## config.mk

```make
export PLATFORM = ihp-sg13g2
export DESIGN_NAME = mul_div_unit_flat
export DESIGN_NICKNAME = d
export VERILOG_FILES = /design/src/rtl/mul_div_unit_if.sv /design/src/rtl/mul_div_unit.sv /design/src/flat_wrapper.sv
export SDC_FILE = /design/constraint.sdc
export NUM_CORES = 1
export LEC_CHECK = 0
export BUFFER_PORTS_ARGS = -buffer_cell sg13g2_buf_4
export CAP_MARGIN = 15
export CORE_ASPECT_RATIO = 1.4
export CORE_MARGIN = 20
export CORE_UTILIZATION = 64
export DETAILED_ROUTE_END_ITERATION = 16
export PLACE_DENSITY = 0.9
export SYNTH_ARGS = -nofsm -noshare
export SYNTH_HDL_FRONTEND = slang
export SYNTH_SLANG_ARGS = --single-unit
export TNS_END_PERCENT = 50
```

## constraint.sdc

```tcl
create_clock -name clk -period 3.15 [get_ports clk]
set_input_delay 0.315 -clock clk [delete_from_list [all_inputs] [get_ports clk]]
set_output_delay 0.315 -clock clk [all_outputs]
set_load 0.01 [all_outputs]
```

## src/rtl/mul_div_unit_if.sv

```systemverilog
// Request/response bundle between the issuing pipeline and the RV32M multiply/divide unit.
interface mul_div_unit_if;
  logic        start;
  logic [2:0]  funct3;
  logic [31:0] rs1_data;
  logic [31:0] rs2_data;
  logic [4:0]  rd_in;
  logic        busy;
  logic        done;
  logic [31:0] result;
  logic [4:0]  rd_out;
  logic        wen;
  logic        illegal;

  modport master (
    output start, funct3, rs1_data, rs2_data, rd_in,
    input  busy, done, result, rd_out, wen, illegal
  );

  modport slave (
    input  start, funct3, rs1_data, rs2_data, rd_in,
    output busy, done, result, rd_out, wen, illegal
  );
endinterface

```

## src/rtl/mul_div_unit.sv

```systemverilog
// Iterative RV32M multiply/divide unit: 32-cycle shift-add multiplier and restoring divider.
// Define MULDIV_DIV_EN to include the divider; without it, divide/remainder ops report illegal.
module mul_div_unit (
  input  logic          clk,
  input  logic          reset_n,
  mul_div_unit_if.slave bus
);

  typedef enum logic [1:0] {
    ST_IDLE = 2'd0,
    ST_MUL  = 2'd1,
`ifdef MULDIV_DIV_EN
    ST_DIV  = 2'd2,
`endif
    ST_DONE = 2'd3
  } state_t;

  state_t      state_reg;
  logic [1:0]  op_reg;
  logic [4:0]  rd_reg;
  logic [5:0]  cnt_reg;

  logic [63:0] acc_reg;
  logic [63:0] mcand_reg;
  logic [31:0] mplr_reg;
  logic        mplr_neg_reg;

  logic [31:0] result_reg;
  logic [4:0]  rd_out_reg;
  logic        done_reg;
  logic        wen_reg;
  logic        illegal_reg;

  logic        a_signed;
  logic        b_signed;
  logic [63:0] acc_sum;
  logic [63:0] product;

  logic        finish;
  logic [31:0] fin_result;
  logic        fin_illegal;

`ifdef MULDIV_DIV_EN
  logic [31:0] rem_reg;
  logic [31:0] quot_reg;
  logic [31:0] dvsr_reg;
  logic [31:0] dividend_reg;
  logic        q_neg_reg;
  logic        r_neg_reg;
  logic        div_zero_reg;
  logic        div_ovf_reg;

  logic        d_signed;
  logic        a_neg;
  logic        b_neg;
  logic [32:0] shifted;
  logic        fits;
  logic [31:0] quot_fix;
  logic [31:0] rem_fix;
`else
  logic        bad_op_reg;
`endif

  assign bus.busy    = (state_reg != ST_IDLE);
  assign bus.done    = done_reg;
  assign bus.result  = result_reg;
  assign bus.rd_out  = rd_out_reg;
  assign bus.wen     = wen_reg;
  assign bus.illegal = illegal_reg;

  // MUL/MULH signed x signed, MULHSU signed x unsigned, MULHU unsigned x unsigned
  assign a_signed = ~(bus.funct3[1] & bus.funct3[0]);
  assign b_signed = ~bus.funct3[1];

  // The 33rd multiplier bit carries weight -2^32, so it is applied as a final subtraction.
  always_comb begin
    acc_sum = acc_reg + (mplr_reg[0] ? mcand_reg : 64'd0);
    product = acc_reg - (mplr_neg_reg ? mcand_reg : 64'd0);
  end

`ifdef MULDIV_DIV_EN
  assign d_signed = ~bus.funct3[0];
  assign a_neg    = d_signed & bus.rs1_data[31];
  assign b_neg    = d_signed & bus.rs2_data[31];

  always_comb begin
    shifted  = {rem_reg, quot_reg[31]};
    fits     = (shifted >= {1'b0, dvsr_reg});
    quot_fix = q_neg_reg ? -quot_reg : quot_reg;
    rem_fix  = r_neg_reg ? -rem_reg : rem_reg;
  end
`endif

  always_comb begin
    finish      = 1'b0;
    fin_result  = 32'd0;
    fin_illegal = 1'b0;
    case (state_reg)
      ST_MUL: begin
`ifndef MULDIV_DIV_EN
        if (bad_op_reg) begin
          finish      = 1'b1;
          fin_illegal = 1'b1;
        end else
`endif
        if (cnt_reg == 6'd32) begin
          finish     = 1'b1;
          fin_result = (op_reg == 2'b00) ? product[31:0] : product[63:32];
        end
      end
`ifdef MULDIV_DIV_EN
      ST_DIV: begin
        if (cnt_reg == 6'd0 && div_zero_reg) begin
          finish     = 1'b1;
          fin_result = op_reg[1] ? dividend_reg : 32'hFFFF_FFFF;
        end else if (cnt_reg == 6'd0 && div_ovf_reg) begin
          finish     = 1'b1;
          fin_result = op_reg[1] ? 32'd0 : 32'h8000_0000;
        end else if (cnt_reg == 6'd32) begin
          finish     = 1'b1;
          fin_result = op_reg[1] ? rem_fix : quot_fix;
        end
      end
`endif
      default: ;
    endcase
  end

  always_ff @(posedge clk or negedge reset_n) begin
    if (!reset_n) begin
      state_reg    <= ST_IDLE;
      op_reg       <= 2'd0;
      rd_reg       <= 5'd0;
      cnt_reg      <= 6'd0;
      acc_reg      <= 64'd0;
      mcand_reg    <= 64'd0;
      mplr_reg     <= 32'd0;
      mplr_neg_reg <= 1'b0;
      result_reg   <= 32'd0;
      rd_out_reg   <= 5'd0;
      done_reg     <= 1'b0;
      wen_reg      <= 1'b0;
      illegal_reg  <= 1'b0;
`ifdef MULDIV_DIV_EN
      rem_reg      <= 32'd0;
      quot_reg     <= 32'd0;
      dvsr_reg     <= 32'd0;
      dividend_reg <= 32'd0;
      q_neg_reg    <= 1'b0;
      r_neg_reg    <= 1'b0;
      div_zero_reg <= 1'b0;
      div_ovf_reg  <= 1'b0;
`else
      bad_op_reg   <= 1'b0;
`endif
    end else begin
      done_reg    <= 1'b0;
      wen_reg     <= 1'b0;
      illegal_reg <= 1'b0;
      case (state_reg)
        ST_IDLE: begin
          if (bus.start) begin
            op_reg       <= bus.funct3[1:0];
            rd_reg       <= bus.rd_in;
            cnt_reg      <= 6'd0;
            acc_reg      <= 64'd0;
            mcand_reg    <= a_signed ? {{32{bus.rs1_data[31]}}, bus.rs1_data}
                                     : {32'd0, bus.rs1_data};
            mplr_reg     <= bus.rs2_data;
            mplr_neg_reg <= b_signed & bus.rs2_data[31];
`ifdef MULDIV_DIV_EN
            rem_reg      <= 32'd0;
            quot_reg     <= a_neg ? -bus.rs1_data : bus.rs1_data;
            dvsr_reg     <= b_neg ? -bus.rs2_data : bus.rs2_data;
            dividend_reg <= bus.rs1_data;
            q_neg_reg    <= a_neg ^ b_neg;
            r_neg_reg    <= a_neg;
            div_zero_reg <= (bus.rs2_data == 32'd0);
            div_ovf_reg  <= d_signed && (bus.rs1_data == 32'h8000_0000)
                                     && (bus.rs2_data == 32'hFFFF_FFFF);
            state_reg    <= bus.funct3[2] ? ST_DIV : ST_MUL;
`else
            bad_op_reg   <= bus.funct3[2];
            state_reg    <= ST_MUL;
`endif
          end
        end
        ST_MUL: begin
          if (!finish) begin
            acc_reg   <= acc_sum;
            mcand_reg <= mcand_reg << 1;
            mplr_reg  <= mplr_reg >> 1;
            cnt_reg   <= cnt_reg + 6'd1;
          end
        end
`ifdef MULDIV_DIV_EN
        ST_DIV: begin
          if (!finish) begin
            rem_reg  <= fits ? 32'(shifted - {1'b0, dvsr_reg}) : shifted[31:0];
            quot_reg <= {quot_reg[30:0], fits};
            cnt_reg  <= cnt_reg + 6'd1;
          end
        end
`endif
        ST_DONE: state_reg <= ST_IDLE;
        default: state_reg <= ST_IDLE;
      endcase

      if (finish) begin
        state_reg   <= ST_DONE;
        done_reg    <= 1'b1;
        result_reg  <= fin_result;
        rd_out_reg  <= rd_reg;
        wen_reg     <= (rd_reg != 5'd0) && !fin_illegal;
        illegal_reg <= fin_illegal;
      end
    end
  end

endmodule

```

## src/flat_wrapper.sv

```systemverilog
// flat-port wrapper written by rule: the top's interface ports become plain ports
module mul_div_unit_flat 
  (clk, reset_n, bus_start, bus_funct3, bus_rs1_data, bus_rs2_data, bus_rd_in, bus_busy, bus_done, bus_result, bus_rd_out, bus_wen, bus_illegal);
  mul_div_unit_if bus_i ();
  input  logic clk;
  input  logic reset_n;
  input wire logic [$bits(bus_i.start)-1:0] bus_start;
  input wire logic [$bits(bus_i.funct3)-1:0] bus_funct3;
  input wire logic [$bits(bus_i.rs1_data)-1:0] bus_rs1_data;
  input wire logic [$bits(bus_i.rs2_data)-1:0] bus_rs2_data;
  input wire logic [$bits(bus_i.rd_in)-1:0] bus_rd_in;
  output wire logic [$bits(bus_i.busy)-1:0] bus_busy;
  output wire logic [$bits(bus_i.done)-1:0] bus_done;
  output wire logic [$bits(bus_i.result)-1:0] bus_result;
  output wire logic [$bits(bus_i.rd_out)-1:0] bus_rd_out;
  output wire logic [$bits(bus_i.wen)-1:0] bus_wen;
  output wire logic [$bits(bus_i.illegal)-1:0] bus_illegal;
  assign bus_i.start = bus_start;
  assign bus_i.funct3 = bus_funct3;
  assign bus_i.rs1_data = bus_rs1_data;
  assign bus_i.rs2_data = bus_rs2_data;
  assign bus_i.rd_in = bus_rd_in;
  assign bus_busy = bus_i.busy;
  assign bus_done = bus_i.done;
  assign bus_result = bus_i.result;
  assign bus_rd_out = bus_i.rd_out;
  assign bus_wen = bus_i.wen;
  assign bus_illegal = bus_i.illegal;
  mul_div_unit u_core (.clk(clk), .reset_n(reset_n), .bus(bus_i));
endmodule
```

==> results.txt, run 1 <==
The startpoint class of the critical path is a register. In this run the critical register-to-register path is captured at u_core.acc_reg[55]. The run finished with clean final reports. In this run the cell area measured after placement is 0.0413 mm². The switching power as a share of total power is 45.8%. TritonCTS built the clock tree. The H-tree was split into 2 levels. The internal portion of the total power is 0.0115 W.

For this configuration, the core starts out at a cell density of 65.1%. The count of max-cap constraint violations came out at 0. The number of nets still failing antenna checks after routing is 0.

Input and output buffers added on the ports amount to 115. The dominant synthesized flop cell is sg13g2_dfrbpq_1. Measured against its own limit, the worst slew margin works out to 83.9%.

Hold repair after CTS inserted 0 buffers. The number of well taps came out at 0. The post-detailed-placement half-perimeter wirelength is 78.9 mm. The clock-pin transition on the worst setup and hold timing paths is 30 ps.

The sequential cell fraction of total power is 28.8%. The number of max-fanout violations in the final report is 0. The clock skew after layout came out at 9.20 ps. The final critical-path setup slack came out at 135 ps.

The depth of the worst register-to-register path is 17. The synthesis-to-layout area growth came out at 7.95%. The largest net degree at the start of global routing came out at 9. Power spread over the standard cell area amounts to 494 mW/mm².

The post-detailed-routing wire length came out at 98.6 mm. The last element of the critical path is u_core.acc_reg[55]. The total I/O pin count is 116. The shortest clock period the worst path allows after layout is 3020 ps. The number of vias in the routed layout is 25.7k. The clock network burns 11.4% of the power. Data on the critical path arrives at its endpoint at 3150 ps.

Timing would allow up to 332 MHz. The total track usage is 15.0%. The ratio of final minimum period to clock period came out at 95.7%. The root buffer cell is sg13g2_buf_16. The insertion delay to the later sink of the worst-skew pair came out at 260 ps. The clock net in this run drives a total of 217 sinks.

Setup violations remaining at the end of the flow were counted as 0. The max-slew violation total from the final report came to 0. The number of global-route vias before repair is 23.0k.

The total grt overflow came out at 0. Summed over all instances, the cell type with the most area after synthesis is sg13g2_dfrbpq_1. The analysis attributes to net switching a power of 0.00975 W.

Along the worst path, the maximum fanout reaches 6. The peak ir drop on the vdd network came out at 0.00955 V. The clock passes through at most 3 buffers. In the final layout, the share of cells above drive strength 1 is 6.64%. The netlist area before placement is 0.0399 mm². The leakage power of the design came out at 1410 nW. The final design utilization came out at 70.2%. The final net count came out at 3628. The number of nets produced by synthesis is 3428. In this run the core area contains 77 standard-cell rows. The DRC violation count after routing is 0. After synthesis, the netlist uses 38 different library cells. After routing the design area is 0.0431 mm². The path class of the tightest hold or removal check is primary input to register. The die is 251 µm wide. The kind of critical path is register to register. The number of warnings reported in the yosys synthesis log came out at 1. Setup repair after global routing could not meet its margin everywhere. The average via count per standard cell came out at 7.24. The critical path starts at u_core.acc_reg[0].

The slew at the pin closest to its max-slew limit is 404 ps. The congestion estimate from routability-driven global placement came to 0.571. The accumulated negative setup slack came out at 0 ps. In this run, the number of DRC markers left after iteration 0 of detailed routing was 2759.

The wire length of the first global-routing pass is 153 mm. The area of the core region came out at 0.0613 mm². The chip height is 335 µm. The worst setup path is captured at a register. The startpoint identified for the worst register-to-register timing path is u_core.acc_reg[0]. The TritonCTS buffer count came out at 33. The initial antenna violation count is 0. After synthesis the netlist holds a flip-flop and latch count of 217.

The detailed-router iteration count before antenna repair is 5. The worst endpoint required time came out at 3280 ps. In the post-synthesis netlist, the biggest area contributors are sg13g2_dfrbpq_1 27%, sg13g2_o21ai_1 12%, sg13g2_xnor2_1 7.5%, sg13g2_nand2_1 7.3%, sg13g2_a22oi_1 5.6%. OpenSTA, run right after detailed placement, puts the worst setup slack at 97.0 ps.

The number of instances in the synthesized netlist came out at 3353. The top-area cell type share of the netlist area is 26.6%. The die covers 0.0842 mm². The number of diodes added for antenna fixing is 0. Of the total power, combinational logic draws 59.8%.

The final hold violation count is 0. The setup check on the worst reg-to-reg path leaves a slack of 130 ps. The sequential cell area fraction in the yosys report came out at 26.6%.

Averaged over all synthesized cells, the footprint is 11.9 µm². The routed length per placed instance is 27.8 µm.
==> Yosys cell counts (2+ instances only) <==
library cell and n:
sg13g2_nand3b_1 11, sg13g2_buf_1 289, sg13g2_or3_1 10, sg13g2_dfrbpq_1 217, sg13g2_or2_1 43, sg13g2_inv_1 180
sg13g2_buf_8 10, sg13g2_nor2b_2 2, sg13g2_a21oi_2 4, sg13g2_nand3_1 111, sg13g2_and2_1 105, sg13g2_a21o_1 52
sg13g2_and4_1 5, sg13g2_buf_2 88, sg13g2_xnor2_1 205, sg13g2_nor3_1 47, sg13g2_nand2_1 399, sg13g2_nand4_1 23
sg13g2_a22oi_1 207, sg13g2_inv_4 2, sg13g2_nor3_2 4, sg13g2_xor2_1 33, sg13g2_mux2_1 23, sg13g2_buf_4 40
sg13g2_and3_1 19, sg13g2_nor4_1 23, sg13g2_or4_1 5, sg13g2_inv_2 3, sg13g2_nor2b_1 87, sg13g2_a21oi_1 235
sg13g2_a221oi_1 54, sg13g2_nor4_2 4, sg13g2_o21ai_1 508, sg13g2_nand2b_1 60, sg13g2_nor2_1 242
==> kinds of logic after synthesis <==
logic type	Yosys count	synth area share, %
multiplexers	24	1.10
buffers and inverters	613	12.0
flip-flops	217	26.6
AND/OR/NAND/NOR	1200	25.3
AO/OA/AOI/OAI	1061	26.3
XOR/XNOR	238	8.66
==> cells in the final DEF, fill, tap and decap left out, types with 2 or more instances in the layout <==
master	n
sg13g2_o21ai_1	508
sg13g2_buf_1	425
sg13g2_nand2_1	398
sg13g2_nor2_1	241
sg13g2_a21oi_1	233
sg13g2_dfrbpq_1	213
sg13g2_a22oi_1	207
sg13g2_xnor2_1	205
sg13g2_inv_1	180
sg13g2_buf_4	116
sg13g2_nand3_1	111
sg13g2_and2_1	105
sg13g2_nor2b_1	86
sg13g2_nand2b_1	60
sg13g2_a221oi_1	54
sg13g2_a21o_1	52
sg13g2_buf_2	46
sg13g2_nor3_1	45
sg13g2_or2_1	43
sg13g2_buf_16	34
sg13g2_xor2_1	33
sg13g2_nand4_1	23
sg13g2_mux2_1	23
sg13g2_nor4_1	22
sg13g2_and3_1	19
sg13g2_nand3b_1	11
sg13g2_or3_1	10
sg13g2_a21oi_2	6
sg13g2_nor3_2	6
sg13g2_buf_8	6
sg13g2_or4_1	5
sg13g2_nor4_2	5
sg13g2_and4_1	5
sg13g2_inv_2	4
sg13g2_dfrbpq_2	4
sg13g2_nor2b_2	3
sg13g2_inv_4	2
==> per-layer routing <==
layer   part of all wire [%]  wire length [µm]  vias up  track usage, %
Metal5                  0.24               235        -               0
Metal4                    16             15700       47            3.26
Metal2                    47             46800    11609            40.3
Metal3                    36             35900     2179            18.9
Metal1                     -                 -    11901               -
==> metrics by stage <==
stage / hold slack [ps] / instances / total power (W)
3_5_place_dp: 275 / 3494 / 0.0183
3_3_place_gp: 270 / 3494 / 0.0178
4_1_cts: 181 / 3529 / 0.0208
2_1_floorplan: 262 / 3353 / 0.0151
5_1_grt: 190 / 3553 / 0.0226
6_report: 221 / 3553 / 0.0213
==> power by group through the flow <==
stage	Sequential, W	Clock [W]	Combinational (W)
finish	0.00613	0.00242	0.0127
floorplan	0.00548	0	0.00965
CTS	0.00610	0.00241	0.0123
global placement	0.00605	0	0.0117
detailed placement	0.00611	0	0.0122
global route	0.00623	0.00251	0.0138
==> repair_timing <==
action                                  in CTS  in global routing
endpoints found under the hold margin        0                  0
setup buffers                                0                 24
gates resized for setup                      0                 25
endpoints found under the setup margin       0                 21
==> worst max-delay path, stage by stage, from the launching register on <==
cell and delay (ps):
sg13g2_dfrbpq_2 200, sg13g2_a21o_1 140, sg13g2_a221oi_1 180, sg13g2_o21ai_1 150, sg13g2_and3_1 150, sg13g2_a221oi_1 220
sg13g2_a22oi_1 180, sg13g2_a221oi_1 150, sg13g2_buf_2 120, sg13g2_o21ai_1 90, sg13g2_o21ai_1 220, sg13g2_a221oi_1 210
sg13g2_buf_2 130, sg13g2_a21o_1 150, sg13g2_a21o_1 130, sg13g2_a221oi_1 240, sg13g2_xnor2_1 150, sg13g2_o21ai_1 80
==> worst min path at each step <==
stage	startpoint	to	cells past startpoint	slack (ps)
floorplan	u_core.mplr_reg[10]	u_core.mplr_reg[10]	2	260
global placement	u_core.mplr_reg[10]	u_core.mplr_reg[10]	2	270
detailed placement	u_core.mplr_reg[12]	u_core.mplr_reg[12]	2	270
CTS	bus_rd_in[2]	u_core.rd_reg[2]	3	180
global route	bus_rd_in[2]	u_core.rd_reg[2]	3	190
finish	bus_rd_in[2]	u_core.rd_reg[2]	3	220
==> layout make-up <==
cell class	count	area, µm²
clock buffers	34	1540
clock inverters	1	5.44
multi-input cells	2523	24500
flip-flops and latches	217	10600
fillers	2947	18300
repair buffers	593	5330
inverters	185	1030
Note: power is estimated with default switching activity, not from simulation.
==> inputs of run 2 (changes only) <==
--- a/config.mk
+++ b/config.mk
@@ -5,11 +5,12 @@
 export SDC_FILE = /design/constraint.sdc
 export NUM_CORES = 1
 export LEC_CHECK = 0
+export ABC_AREA = 1
 export BUFFER_PORTS_ARGS = -buffer_cell sg13g2_buf_4
 export CAP_MARGIN = 15
 export CORE_ASPECT_RATIO = 1.4
 export CORE_MARGIN = 20
-export CORE_UTILIZATION = 64
+export CORE_UTILIZATION = 62
 export DETAILED_ROUTE_END_ITERATION = 16
 export PLACE_DENSITY = 0.9
 export SYNTH_ARGS = -nofsm -noshare
==> results.txt, run 2 <==
The min-delay analysis places its worst path in the category primary input to register. The number of vias in the routed layout came to 20.9k (-19%). The TritonCTS buffer count is 33 (unchanged). The post-detailed-placement half-perimeter wirelength is 55.1 mm (-30%). The number of input and output port buffers inserted is 115 (unchanged). The leakage power of the design is 1060 nW (-25%). The horizontal die dimension is 227 µm (-9.7%). The maximum buffer depth of the clock tree was 3 (unchanged).

The largest net degree at the start of global routing came to 9 (unchanged). The top-area cell type share of the netlist area was 35.1% (+8.5 points). The number of well taps is 0 (unchanged). The placer's final routability congestion estimate came to 0.537 (-5.9%). The average via count per standard cell is 7.05 (-2.7%). The final net count came out at 3046 (-16%). Ranked by total cell area, the synthesized netlist is headed by sg13g2_dfrbpq_1 35%, sg13g2_a21oi_1 11%, sg13g2_o21ai_1 8.0%, sg13g2_inv_1 7.1%, sg13g2_nor2_1 6.8%. The floorplan die area is 0.0683 mm² (-19%).

The initial cell density of the core came out at 63.2% (-1.9 points). Yosys instantiated no cell more often than sg13g2_inv_1. The number of clock sinks is 217 (unchanged). The slew at the pin closest to its max-slew limit came out at 479 ps (+75.6 ps). The startpoint of the worst-slack reg-to-reg timing path is u_core.mplr_reg[0]. The shortest clock period the worst path allows after layout is 3710 ps (+699 ps). The share of final-layout standard cells stronger than drive strength 1 was 15.1% (+8.5 points).

The post-route total power came out at 0.0182 W (-15%). The startpoint class of the critical path is a register. The top cell types in the final layout, fill and taps aside, are 395 x sg13g2_inv_1, 395 x sg13g2_buf_1, 359 x sg13g2_a21oi_1. The initial antenna violation count came out at 0 (unchanged). The routed length per placed instance is 29.0 µm (+4.6%).

The deepest level of the CTS H-tree came out at 2 (unchanged). For this run, the leading register cell type out of synthesis is sg13g2_dfrbpq_1. The kind of critical path is register to register. The number of nets produced by synthesis was 2588 (-25%). The post-detailed-routing wire length is 86.3 mm (-13%). The final hold violation count came out at 0 (unchanged). In the synthesized netlist, the cells that appear most often are 397 x sg13g2_inv_1, 374 x sg13g2_a21oi_1, 284 x sg13g2_nor2_1. The number of DRC markers in iteration 0 came out at 2556 (-7.4%).

The power per cell area came out at 510 mW/mm² (+3.3%). The post-synthesis sequential element count came to 217 (unchanged). The mean post-synth cell area came out at 12.0 µm² (+1.1%). The cell total after placement came out at 2728 (-22%). The total I/O pin count is 116 (unchanged).

The number of diodes added for antenna fixing is 0 (unchanged). The final reports fail on setup timing. Tracing the worst setup path back leads to its startpoint at u_core.mplr_reg[0]. The max-slew violation total from the final report came to 0 (unchanged). The final design utilization came out at 74.4% (+4.2 points).

The number of library cell types mapped by synthesis is 35 (-7.9%). The final-report setup violation count is 47 (+47). The total track usage was 15.6% (+0.61 points).

The netlist area before placement is 0.0302 mm² (-24%). The chip height came to 301 µm (-10%). The number of global-route vias before repair was 18.5k (-20%). The final critical-path setup slack came out at -564 ps (-699 ps). The largest individual stage delay along the critical path comes from the cell sg13g2_dfrbpq_2. The total grt overflow is 0 (unchanged). The clock skew after layout came out at 19.8 ps (+10.6 ps).

The number of warnings reported in the yosys synthesis log is 1 (unchanged). The run finished, with violations left. The peak ir drop on the vdd network is 0.0112 V (+17%). The count of placed standard cells in the final layout, fillers left out is 2971 (-16%). The cell that appears most often on the critical path is sg13g2_nand2_2. The insertion delay to the later sink of the worst-skew pair came out at 320 ps (+60 ps).

The start point of the worst hold path is bus_rd_in[1]. The sequential cell area fraction in the yosys report came to 35.1% (+8.5 points). The root buffer cell is sg13g2_buf_8. The highest cell delay on the worst timing path came out at 190 ps (-50 ps). The DRC violation count after routing is 0 (unchanged). The detailed-router iteration count before antenna repair was 5 (unchanged). The clock-pin transition on the worst setup and hold timing paths is 30 ps (about the same). The area of the core region is 0.0479 mm² (-22%). The number of max-fanout violations in the final report is 0 (unchanged).

Setup repair after global routing could not meet its margin everywhere. The wire length of the first global-routing pass is 125 mm (-18%). The upper clock frequency limit is 269 MHz (-19%).

The largest fanout of any net on the critical path is 5 (-1). The number of standard-cell rows in the floorplan is 68 (-12%). The number of nets still failing antenna checks after routing came out at 0 (unchanged). The worst endpoint required time is 3330 ps (+50 ps). The normalized max-slew margin came to 80.9% (-3.0 points). The leading area contributor after synthesis is sg13g2_dfrbpq_1. The number of instances in the synthesized netlist is 2513 (-25%). The synthesis-to-layout area growth came out at 17.8%.

The arrival time at the worst endpoint was 3900 ps (+750 ps). The count of max-cap constraint violations is 0 (unchanged). TritonCTS built the clock tree. The total of hold buffers inserted after clock tree synthesis came out at 0 (unchanged). The count of fill cells added during filler insertion came out at 1941 (-34%). The ratio of final minimum period to clock period is 118% (+22 points). The worst setup path is captured at a register.
[run 2: changes by cell type after synthesis, sizes merged, moves of 40 or more]
cell,delta
nor2b,-83
a21oi,+142
or2,-43
buf,-298
a22oi,-204
and2,-77
o21ai,-240
nor3,+70
inv,+233
nor2,+44
xnor2,-184
a221oi,-40
[run 2: metrics by stage]
step / hold WS (ps) / setup TNS [ps] / area (µm²) / setup slack, ps
2_1_floorplan: 239 / 0 / 30200 / 144
3_3_place_gp: 250 / -437 / 32300 / -83.1
3_5_place_dp: 257 / -2400 / 32300 / -208
4_1_cts: 152 / -1260 / 35200 / -176
5_1_grt: 154 / -21320 / 35600 / -744
6_report: 178 / -14400 / 35600 / -564
[run 2: cells by family after synthesis]
group | after synthesis | share of synthesized area [%]
AO/OA/AOI/OAI | 694 | 21.5
XOR/XNOR | 31 | 1.49
buffers and inverters | 548 | 12.4
flip-flops | 217 | 35.1
multiplexers | 9 | 0.540
AND/OR/NAND/NOR | 1014 | 28.9
[run 2: power breakdown]
group	internal, W	switching [W]
registers	0.00534	0.000617
logic	0.00324	0.00666
clock network	0.00145	0.000869
[run 2: timing repair]
item / CTS / global route
setup buffers: 179 / 83
endpoints found under the setup margin: 26 / 58
resized for setup: 30 / 56
pin swaps: 13 / 24
[run 2: worst paths after layout]
path	end	slack, ps	cells past startpoint
max reg2reg	u_core.acc_reg[54]	-560	49
min	u_core.rd_reg[1]	180	3
min in group asynchronous	u_core.mcand_reg[32]	380	2
max	u_core.acc_reg[54]	-560	49
max in group asynchronous	u_core.mcand_reg[29]	2040	4
min reg2reg	u_core.acc_reg[61]	300	2
[run 2: cell type report]
type	instances	area (µm²)	share of cell area, %
Inverter	418	2420	6.79
Multi-Input combinational cell	1748	16000	45.0
Sequential cell	217	10600	29.9
Clock buffer	34	1430	4.02
Timing Repair Buffer	553	5090	14.3
Clock inverter	1	5.44	0.0153
[run 2: worst max-delay path, delay by kind of cell (launching register included)]
kind	cells	cell delay [ps]
simple gates	40	2570
buf+inv	4	400
compound gates	4	330
flops	1	190
xor+xnor	1	90
[run 2: per-layer routing]
| layer | share of wire, % | vias up | wire length [µm] | GRT usage (%) |
|---|---|---|---|---|
| Metal1 | - | 9225 | - | - |
| Metal2 | 44 | 9262 | 37600 | 40.4 |
| Metal3 | 33 | 2305 | 28600 | 18.4 |
| Metal4 | 23 | 156 | 19500 | 7.11 |
| Metal5 | 0.66 | - | 569 | 0 |
